===== src/rtl/hazard_unit_mc.sv =====
// Hazard detection and forwarding for the 5-stage MIPS pipeline, with
// mult/div busy tracking and a saturating stall-cycle counter.
module hazard_unit_mc #(
  parameter int REG_AW     = 5,
  parameter int MD_LATENCY = 4,
  parameter int CNT_W      = 16
) (
  input  logic              clk,
  input  logic              rst,
  input  logic [REG_AW-1:0] rs_d,
  input  logic [REG_AW-1:0] rt_d,
  input  logic              branch_d,
  input  logic              jump_d,
  input  logic              pc_src_d,
  input  logic              hilo_use_d,
  input  logic [REG_AW-1:0] rs_e,
  input  logic [REG_AW-1:0] rt_e,
  input  logic [REG_AW-1:0] write_reg_e,
  input  logic              reg_write_e,
  input  logic              mem_to_reg_e,
  input  logic              md_start_e,
  input  logic [REG_AW-1:0] write_reg_m,
  input  logic              reg_write_m,
  input  logic              mem_to_reg_m,
  input  logic [REG_AW-1:0] write_reg_w,
  input  logic              reg_write_w,
  input  logic              cnt_clr,
  output logic [1:0]        forward_ae,
  output logic [1:0]        forward_be,
  output logic              forward_ad,
  output logic              forward_bd,
  output logic              stall_f,
  output logic              stall_d,
  output logic              flush_d,
  output logic              flush_e,
  output logic              md_busy,
  output logic              md_done,
  output logic [CNT_W-1:0]  stall_cycles
);

  typedef enum logic {IDLE, BUSY} mdState_t;

  localparam logic [3:0] MD_INIT = 4'(MD_LATENCY - 1);

  mdState_t   mdState, mdNextState;
  logic [3:0] mdCnt, mdNextCnt;
  logic       lwStall, branchStall, mdStall, anyStall;
  logic       eHitsD, mHitsD;

  // M-stage result has priority over W because it is the younger write
  always_comb begin
    forward_ae = 2'b00;
    forward_be = 2'b00;
    if (rs_e != '0 && rs_e == write_reg_m && reg_write_m)      forward_ae = 2'b10;
    else if (rs_e != '0 && rs_e == write_reg_w && reg_write_w) forward_ae = 2'b01;
    if (rt_e != '0 && rt_e == write_reg_m && reg_write_m)      forward_be = 2'b10;
    else if (rt_e != '0 && rt_e == write_reg_w && reg_write_w) forward_be = 2'b01;
  end

  assign forward_ad = (rs_d != '0) && (rs_d == write_reg_m) && reg_write_m;
  assign forward_bd = (rt_d != '0) && (rt_d == write_reg_m) && reg_write_m;

  assign lwStall = mem_to_reg_e && (rt_e != '0) && ((rs_d == rt_e) || (rt_d == rt_e));

  assign eHitsD = reg_write_e && (write_reg_e != '0) &&
                  ((write_reg_e == rs_d) || (write_reg_e == rt_d));
  assign mHitsD = mem_to_reg_m && (write_reg_m != '0) &&
                  ((write_reg_m == rs_d) || (write_reg_m == rt_d));
  assign branchStall = branch_d && (eHitsD || mHitsD);

  assign md_busy = (mdState == BUSY);
  assign md_done = md_busy && (mdCnt == 4'd0);
  // HI/LO consumer is released in the last busy cycle, when the result is ready
  assign mdStall = hilo_use_d && md_busy && !md_done;

  assign anyStall = lwStall | branchStall | mdStall;
  assign stall_f  = anyStall;
  assign stall_d  = anyStall;
  assign flush_e  = anyStall;
  assign flush_d  = (pc_src_d | jump_d) & ~anyStall;

  // Mult/div state register
  always_ff @(posedge clk or posedge rst) begin
    if (rst) begin
      mdState <= IDLE;
      mdCnt   <= 4'd0;
    end else begin
      mdState <= mdNextState;
      mdCnt   <= mdNextCnt;
    end
  end

  // Mult/div next state; a start while busy is ignored
  always_comb begin
    mdNextState = mdState;
    mdNextCnt   = mdCnt;
    case (mdState)
      IDLE: begin
        if (md_start_e) begin
          mdNextState = BUSY;
          mdNextCnt   = MD_INIT;
        end
      end
      BUSY: begin
        if (mdCnt == 4'd0) mdNextState = IDLE;
        else               mdNextCnt   = mdCnt - 4'd1;
      end
      default: begin
        mdNextState = IDLE;
        mdNextCnt   = 4'd0;
      end
    endcase
  end

  // Stall performance counter; clear beats increment, saturates at all-ones
  always_ff @(posedge clk or posedge rst) begin
    if (rst)                                stall_cycles <= '0;
    else if (cnt_clr)                       stall_cycles <= '0;
    else if (stall_d && stall_cycles != '1) stall_cycles <= stall_cycles + CNT_W'(1);
  end

endmodule


===== config.mk =====
export PLATFORM = ihp-sg13g2
export DESIGN_NAME = hazard_unit_mc
export DESIGN_NICKNAME = d
export VERILOG_FILES = /design/src/rtl/hazard_unit_mc.sv
export SDC_FILE = /design/constraint.sdc
export NUM_CORES = 1
export LEC_CHECK = 0
export ABC_AREA = 1
export ABC_CLOCK_PERIOD_IN_PS = 2200
export BUFFER_PORTS_ARGS = -buffer_cell sg13g2_buf_2
export CELL_PAD_IN_SITES_DETAIL_PLACEMENT = 1
export CELL_PAD_IN_SITES_GLOBAL_PLACEMENT = 1
export CORE_MARGIN = 20
export CORE_UTILIZATION = 38
export CTS_CLUSTER_SIZE = 5
export DETAILED_ROUTE_END_ITERATION = 6
export PLACE_DENSITY = 0.91
export SKIP_LAST_GASP = 1
export SYNTH_ARGS = -nofsm -noshare
export SYNTH_HDL_FRONTEND = slang
export SYNTH_SLANG_ARGS = --single-unit

===== constraint.sdc =====
create_clock -name clk -period 2.2 [get_ports clk]
set_input_delay 0.44 -clock clk [delete_from_list [all_inputs] [get_ports clk]]
set_output_delay 0.44 -clock clk [all_outputs]
set_load 0.01 [all_outputs]

# After elaboration in Yosys (flattened, before gate mapping)

Cells that the tools add are included.

Multiplexer cells: 12
Reductions and logical operators: 37
Eq/ne operators: 15
Bitwise operators: 6
$add $sub $neg: 2

Operators with widths:

| kind                                              | number |
|---|---|
| == test 5 bit                                     | 12 |
| 2-to-1 mux 16 bit                                 | 2 |
| nonzero test 5 bit                                | 6 |
| logical AND 1 bit                                 | 23 |
| adder 16 x 1 -> 16 bit (second input constant)    | 1 |
| inequality test 16 bit (second input constant)    | 1 |
| 2-to-1 mux 4 bit                                  | 2 |
| case mux 4 bit (2 select lines)                   | 1 |
| zero test 4 bit                                   | 1 |
| logical OR 1 bit                                  | 4 |
| 2-to-1 mux 1 bit                                  | 4 |
| 2-to-1 mux 2 bit                                  | 2 |
| inequality test 2 bit (second input constant)     | 2 |
| subtractor 4 x 1 -> 4 bit (second input constant) | 1 |
| bitwise OR 1 bit                                  | 3 |
| inverter 1 bit                                    | 2 |
| case mux 1 bit (2 select lines)                   | 1 |
| AND reduction 2 bit                               | 1 |
| nonzero test 2 bit                                | 1 |
| AND 1 bit                                         | 1 |
| zero test 1 bit                                   | 1 |

Input port bits: 48
Output and inout port bits: 28
Flip-flop bits (word level): 21

# Depth between registers and ports, before layout

Gate-level depths: netlist of run 1.

Depth after elaboration: 10
Gate-level depth with buffers: 14

# Least setup slack after synthesis of run 1

OpenSTA, ideal clock, no wires.

Path kind: register to register
From: reg stall_cycles[0]
To: reg stall_cycles[2]
Data arrival time: 1.514 ns
Stages on the path, launching flop included: 13
Path buffers: 1
Clock period less this slack: 1.633 ns
Library setup time: 0.119 ns
Data required time: 2.081 ns
Slack: 0.567 ns
Cell sequence: dfrbpq_1 > nand2_2 > nor3_2 > nand4_1 > nor3_2 > nand4_1 > nor3_2 > nand3_1 > nand2_2 > nand2_2 > buf_4 > nand2_1 > nand2_1

Cells in the longest elaborated chain, start to end: 3
Elaborated cells between the ends (all ways): 6
Classes of those cells: add/sub (1); eq/ne (1); mux (2); reduce/logical (2)

RTL lines:

| what                                                                    | RTL line | text |
|---|---|---|
| start: declaration                                                      | 38       | `output logic [CNT_W-1:0] stall_cycles` |
| start signal: assignment                                                | 119      | `else if (stall_d && stall_cycles != '1) stall_cycles <= stall_cycles + CNT_W'(1);` |
| adder 16 x 1 -> 16 bit / inequality test 16 bit (equally long branches) | 119      |  |
| 2-to-1 mux 16 bit / logical AND 1 bit (equally long branches)           | 119      |  |
| 2-to-1 mux 16 bit / nonzero test 2 bit (equally long branches)          | n/a      |  |

Several ways; a longest one is shown, not always the timed one. The select of a mux whose other input is x is not followed.
A chain may end at the register's enable or synchronous reset.

# Worst setup path in the final report of run 1

From: in write_reg_m[1]
To: out flush_d

Cells in the longest elaborated chain, start to end: 9
Elaborated cells between the ends (all ways): 12
Classes of those cells: eq/ne (2); bitwise (4); reduce/logical (6)

RTL lines:

| what                                                         | RTL line | text |
|---|---|---|
| start: declaration                                           | 22       | `input logic [REG_AW-1:0] write_reg_m,` |
| == test 5 bit / nonzero test 5 bit (equally long branches)   | 68, 67   |  |
| logical OR 1 bit / logical AND 1 bit (equally long branches) | 68, 67   |  |
| logical AND 1 bit *                                          | 67       | `assign mHitsD = mem_to_reg_m && (write_reg_m != '0) &&` |
| logical OR 1 bit *                                           | 69       | `assign branchStall = branch_d && (eHitsD \|\| mHitsD);` |
| logical AND 1 bit *                                          | 69       |  |
| bitwise OR 1 bit * (2 in series)                             | 76       | `assign anyStall = lwStall \| branchStall \| mdStall;` |
| inverter 1 bit *                                             | 80       | `assign flush_d = (pc_src_d \| jump_d) & ~anyStall;` |
| AND 1 bit *                                                  | 80       |  |
| end: declaration                                             | 34       | `output logic flush_d,` |

Every way passes the cells marked *; elsewhere a longest branch is shown, timed or not.

==> results of run 1 <==
[layer usage]
layer	global-route usage	part of all wire	vias up	wire length, um
Metal1	-	-	1122	-
Metal2	0.173	0.51	974	4790
Metal3	0.122	0.48	29	4510
Metal4	0	0.018	0	174
Metal5	0	0	-	0
[power groups by stage]
stage / clock network [mW] / logic (mW) / registers [mW]
after floorplan: 0 / 0.191 / 0.616
after global placement: 0 / 0.331 / 0.612
after detailed placement: 0 / 0.339 / 0.615
after CTS: 0.183 / 0.341 / 0.607
after global routing: 0.198 / 0.377 / 0.611
final: 0.177 / 0.336 / 0.607
[final cells by class]
class                      instances  area share
clock buffer                       5      0.0174
timing repair buffer              86       0.182
inverter                          39      0.0510
multi-input combinational        215       0.498
clock inverter                     3     0.00392
sequential                        21       0.247
[logic make-up after synthesis]
kind of cell / after synthesis / synth area share
AO/OA/AOI/OAI: 26 / 0.0775
XOR/XNOR: 33 / 0.142
AND/OR/NAND/NOR: 156 / 0.396
buffers and inverters: 45 / 0.0786
flip-flops: 21 / 0.305
[critical path, delay by kind of cell]
kind | cells | cell delay (ns)
simple gates | 8 | 0.68
buf+inv | 2 | 0.19
xor+xnor | 1 | 0.12
[state kept, by name, summed over array words and instances, names as in the netlist]
signal        cells
stall_cycles     16
mdCnt             4
md_busy           1
[cell usage in the layout (no fill, tap or decap), drive strengths merged, types with 10 or more instances in the layout]
| cell | n |
|---|---|
| nor3 | 23 |
| xor2 | 11 |
| dfrbpq | 21 |
| nand2 | 50 |
| inv | 42 |
| xnor2 | 22 |
| nor2 | 33 |
| buf | 91 |
| nand4 | 10 |
| nand3 | 22 |
[worst max-delay path by stage]
stage                                    to  slack [ns]  cells after the start
2_1_floorplan   stall_cycles[2]$_DFFE_PP0P_        0.57                     12
3_3_place_gp                        flush_d        0.37                     10
3_5_place_dp                        flush_d        0.32                     11
4_1_cts                             flush_d        0.32                     11
5_1_grt        stall_cycles[14]$_DFFE_PP0P_        0.16                     12
6_report                            flush_d        0.33                     11
==> summary.txt, run 1 <==
Power
  • P_leak: 243 nW
  • Peak VDD IR: 1.66 mV
  • Sequential share of power: 0.542
  • Clock power frac: 0.158
  • Overall Power: between 1 and 1.5 mW
  • Internal power: about 810 uW
  • Switching power: between 300 and 400 uW
  • Cell Pwr Density: around 270 mW/mm2
  • Sw Share: 0.281
  • Gate power share: 0.300

Floorplanning
  • Die height: approximately 130 um
  • # rows: 24
  • Tapcells: 0
  • Core Box Area: about 0.0085 mm2
  • Starting Density: 0.397
  • I/O pins: 76
  • Die Area: around 0.018 mm2
  • Die W: around 130 um

Logic synthesis
  • Mapped Avg Cell Area: ~12 um2
  • Share of the synthesized area in the top cell type: 0.305
  • Area contributors post-synth: dfrbpq_1, nand2_1, xnor2_1
  • Post-synth top area cell: dfrbpq_1
  • FF+latch count, synth: 21
  • Warnings from Yosys: 1
  • Yosys cell types: 22
  • Netlist Area Pre-Place: about 0.0034 mm2
  • Cells after synthesis: 281
  • Most common cell in the synthesized netlist: nand2_1
  • Synth Net Count: 329
  • Post-synthesis sequential area ratio: 0.305
  • Ys flop type: dfrbpq_1
  • Commonest cells in the netlist: nand2_1, inv_1, nor2_1

Critical path
  • CP cell instances: buf_2 > xor2_1 > nor2_1 > nand4_1 > nand2_1 > nand3_1 > nand2_1 > nand2_1 > nand2_1 > nor2_1 > buf_2
  • Startpoint Class: primary input
  • Data arrival time of the critical path: about 1.4 ns
  • Worst Setup SP: write_reg_m[1]
  • CP peak stage delay: about 0.15 ns
  • Top fanout value on the critical path: 7
  • Worst R2R End: stall_cycles[12]$_DFFE_PP0P_
  • Slowest CP cell: nand4_1
  • R2r setup slk: 0.36 ns
  • Req. time, crit path: around 1.8 ns
  • Worst Reg-to-Reg Cells: 12
  • Worst Setup End Kind: output port
  • Most used cell, CP: nand2_1
  • Setup CP Type: primary input to output port
  • R2R Path Start: stall_cycles[1]$_DFFE_PP0P_

Clock network
  • Postcts setup bufs: 0
  • CTS Buf Count: 5
  • Cts hold-fix bufs: 0
  • TritonCTS clock tree: built
  • Clock Path Buffers: 2
  • Clk pin slew, worst setup/hold paths: 0.04 ns
  • CTS H-tree depth: 2
  • Clk sinks: 21
  • Post-CTS resize count: 0
  • Skew-Pair Late Insertion Delay: 0.19 ns
  • Root Buffer: buf_4

Timing
  • Period minus WS final: approximately 1.9 ns
  • Final hold violations: 0
  • Worst-Margin Slew: around 0.23 ns
  • Slew Limit Fails: 0
  • Max Freq: around 530 MHz
  • RSZ-0062 raised after global routing: false
  • Pins over their fanout limit: 0
  • Slew margin rel.: 0.908
  • Final setup TNS: 0 ns
  • Final-report setup violation count: 0
  • Final period util: 0.851
  • Setup ws final: about 0.33 ns
  • Hold Slack: around 0.3 ns
  • Clk_skew: 0.00378 ns

Final layout
  • Area of the multi-input gates: a little over 0.002 mm2
  • Antenna Cells: 0
  • Fin nets: 416
  • Ratio of cells with drive above 1 in the final layout: 0.233
  • Layout Cells excl Fill: 369
  • Cell area after layout: 0.00417 mm2
  • Fin util: 0.491
  • Reg area: around 0.0010 mm2
  • Layout fillers: between 600 and 700
  • Area grow syn2layout: 23.6%

GRT
  • GRT Total Usage: 0.0722
  • First-pass GRT wire length: ~14 mm
  • GRT overflow: 0
  • Largest net degree at the start of global routing: 9
  • Vias in the first global route: about 2.3k
  • Initial antenna violation count: 0

Min path
  • Hold Crit Class: register to register
  • Hold depth: 2
  • Hold path endpoint: mdCnt[2]$_DFFE_PP0P_
  • Hold path startpoint: mdCnt[2]$_DFFE_PP0P_

Drt
  • Final WL: 9.47 mm
  • Drt first pass iters: 4
  • Wirelength per Cell: about 26 um
  • Routed vias/inst: between 5 and 6
  • Residual DRC count: 0
  • Initial DRC count: slightly above 70
  • Vias: approximately 2.1k
  • Post-DRT Antenna Nets: 0

Outcome
  • Status: completed

Placed design
  • DP Cell Count: approximately 360
  • GP Congestion: roughly 0.6
  • Port buffer count: 75
  • Placed Area: between 0.004 and 0.005 mm2
  • Worst slack, placed: 0.323 ns
  • DP HPWL: approximately 7.9 mm

Flow run
  • Max-cap violations: 0
Note: power is estimated with default switching activity, not from simulation.
==> inputs of run 2 (changes only) <==
--- a/config.mk
+++ b/config.mk
@@ -10,6 +10,7 @@
 export BUFFER_PORTS_ARGS = -buffer_cell sg13g2_buf_2
 export CELL_PAD_IN_SITES_DETAIL_PLACEMENT = 1
 export CELL_PAD_IN_SITES_GLOBAL_PLACEMENT = 1
+export CORE_ASPECT_RATIO = 1.5
 export CORE_MARGIN = 20
 export CORE_UTILIZATION = 38
 export CTS_CLUSTER_SIZE = 5
==> summary.txt, run 2 (synthesis results as in run 1) <==
Outcome
  • Status: completed

Timing
  • Final hold violations: 0 (unchanged)
  • Max Freq: 529 MHz (-1.1%)
  • Slew margin rel.: 0.892 (-0.0164)
  • RSZ-0062 raised after global routing: false
  • Final period util: 0.860 (+0.00915)
  • Clk_skew: 0.00405 ns (+0.000268 ns)
  • Worst-Margin Slew: 0.272 ns (+0.0411 ns)
  • Period minus WS final: 1.89 ns (+0.0201 ns)
  • Setup ws final: 0.309 ns (-0.0201 ns)
  • Pins over their fanout limit: 0 (unchanged)
  • Final setup TNS: 0 ns (unchanged)
  • Slew Limit Fails: 0 (unchanged)
  • Final-report setup violation count: 0 (unchanged)

Drt
  • Residual DRC count: 0 (unchanged)
  • Routed vias/inst: 5.87 (+2.0%)
  • Metal2 Wirelength: 5.51 mm (+15%)
  • Metal3 Routed Length: 3.86 mm (-14%)
  • Detail Route Metal4 WL: 279 um (+60%)
  • Post-DRT Antenna Nets: 0 (unchanged)
  • Wirelength per Cell: 26.2 um (+2.1%)
  • Initial DRC count: 104 (+46%)
  • Drt first pass iters: 4 (unchanged)
  • Vias: 2161 (+1.7%)
  • Final WL: 9.65 mm (+1.9%)

Critical path
  • CP peak stage delay: 0.15 ns (about the same)
  • Startpoint Class: primary input
  • WP buf/inv: 2 (unchanged)
  • Most used cell, CP: nand2_1
  • Cell family with most CP delay: simple AND/OR/NAND/NOR gates
  • Req. time, crit path: 1.76 ns (about the same)
  • CP cell instances: buf_2 > xor2_1 > nor2_1 > nand4_1 > nand2_1 > nand3_1 > nand2_1 > nand2_1 > nand2_1 > nor2_1 > buf_2
  • Worst Setup End Kind: output port
  • Setup CP Type: primary input to output port
  • Slowest CP cell: nand4_1
  • Data arrival time of the critical path: 1.45 ns (+0.02 ns)
  • Top fanout value on the critical path: 7 (unchanged)

GRT
  • GRT Total Usage: 0.0735 (+0.00132)
  • Largest net degree at the start of global routing: 9 (unchanged)
  • Vias in the first global route: 2254 (-1.1%)
  • GRT overflow: 0 (unchanged)
  • Initial antenna violation count: 0 (unchanged)
  • First-pass GRT wire length: 14.9 mm (+2.7%)

Floorplanning
  • Die height: 155 um (+16%)
  • # rows: 29 (+21%)
  • Core Box Area: 0.00837 mm2 (-1.5%)
  • I/O pins: 76 (unchanged)
  • Die W: 117 um (-13%)
  • Starting Density: 0.403 (+0.00594)
  • Tapcells: 0 (unchanged)
  • Die Area: 0.0182 mm2 (+0.86%)

Final layout
  • Area grow syn2layout: 24.2%
  • Ratio of cells with drive above 1 in the final layout: 0.242 (+0.00879)
  • Fin util: 0.500 (+0.00951)
  • Commonest cells after routing, fill and taps aside: buf_2, nand2_1, inv_1, nor2_1
  • Leading cell type in the layout, fill and taps excluded: buf_2
  • Fin nets: 415 (-0.24%)
  • Max reg flops: 16 (unchanged)
  • Antenna Cells: 0 (unchanged)
  • Most flops, register: stall_cycles

Placed design
  • Port buffer count: 75 (unchanged)
  • GP Congestion: 0.579 (-2.2%)
  • Worst slack, placed: 0.314 ns (-0.00950 ns)
  • DP HPWL: 8.10 mm (+1.9%)

Clock network
  • Clock Path Buffers: 2 (unchanged)
  • TritonCTS clock tree: built
  • Postcts setup bufs: 0 (unchanged)
  • Cts hold-fix bufs: 0 (unchanged)
  • Skew-Pair Late Insertion Delay: 0.20 ns (about the same)
  • Clk sinks: 21 (unchanged)
  • CTS H-tree depth: 2 (unchanged)
  • CTS Buf Count: 5 (unchanged)
  • Post-CTS resize count: 0 (unchanged)
  • Root Buffer: buf_4
  • Clk pin slew, worst setup/hold paths: 0.04 ns (about the same)

Power
  • Cell Pwr Density: 273 mW/mm2 (+1.5%)
  • P_leak: 237 nW (-2.8%)
  • Peak VDD IR: 1.38 mV (-17%)
  • Overall Power: 1.14 mW (+1.9%)

Min path
  • Hold Crit Class: register to register

Flow run
  • Max-cap violations: 0 (unchanged)
[run 2: cell types whose count changed in the layout (fill, tap and decap cells not counted)]
cell / change
buf_2: +1
buf_8: +1
buf_4: +1
buf_1: -4
[run 2: worst reg2reg max path, delay by kind of cell (launching register included)]
family	cells	stage delay, ns
buffers and inverters	2	0.24
and+or+nand+nor	10	1.28
DFF	1	0.25
[run 2: metrics by stage]
step	cell area (um2)	std cells	hold WS [ns]
floorplan	3370	281	0.265
global placement	4100	360	0.275
detailed placement	4100	360	0.281
CTS	4180	368	0.294
global route	4180	368	0.308
finish	4180	368	0.291
[run 2: path summary, 6_finish.rpt]
kind                                                   from                           end  slack (ns)  cells past startpoint
worst max register to register  stall_cycles[0]$_DFFE_PP0P_   stall_cycles[4]$_DFFE_PP0P_        0.33                     12
min in group asynchronous                               rst   stall_cycles[1]$_DFFE_PP0P_        0.60                      2
worst min register to register         mdCnt[2]$_DFFE_PP0P_          mdCnt[2]$_DFFE_PP0P_        0.29                      2
worst min-delay path                   mdCnt[2]$_DFFE_PP0P_          mdCnt[2]$_DFFE_PP0P_        0.29                      2
max in group asynchronous                               rst  stall_cycles[14]$_DFFE_PP0P_        1.31                      3
worst max-delay path                         write_reg_m[4]                       flush_d        0.31                     11
[run 2: per-layer routing]
layer / vias up / global-route usage / share of wire
Metal1: 1126 / - / -
Metal2: 996 / 0.210 / 0.57
Metal3: 39 / 0.0979 / 0.40
Metal4: 0 / 0.00185 / 0.029
Metal5: - / 0 / 0
[run 2: cell type report]
type,instances,area (um2)
Inverter,39,212
Sequential cell,21,1030
Timing Repair Buffer,85,778
Clock buffer,5,72.6
Clock inverter,3,16.3
Multi-Input combinational cell,215,2080
Fill cell,672,4180
[run 2: power by group]
part	internal [mW]	switching (mW)
Combinational	0.145	0.206
Clock	0.0879	0.0916
Sequential	0.584	0.0267
Total	0.817	0.325
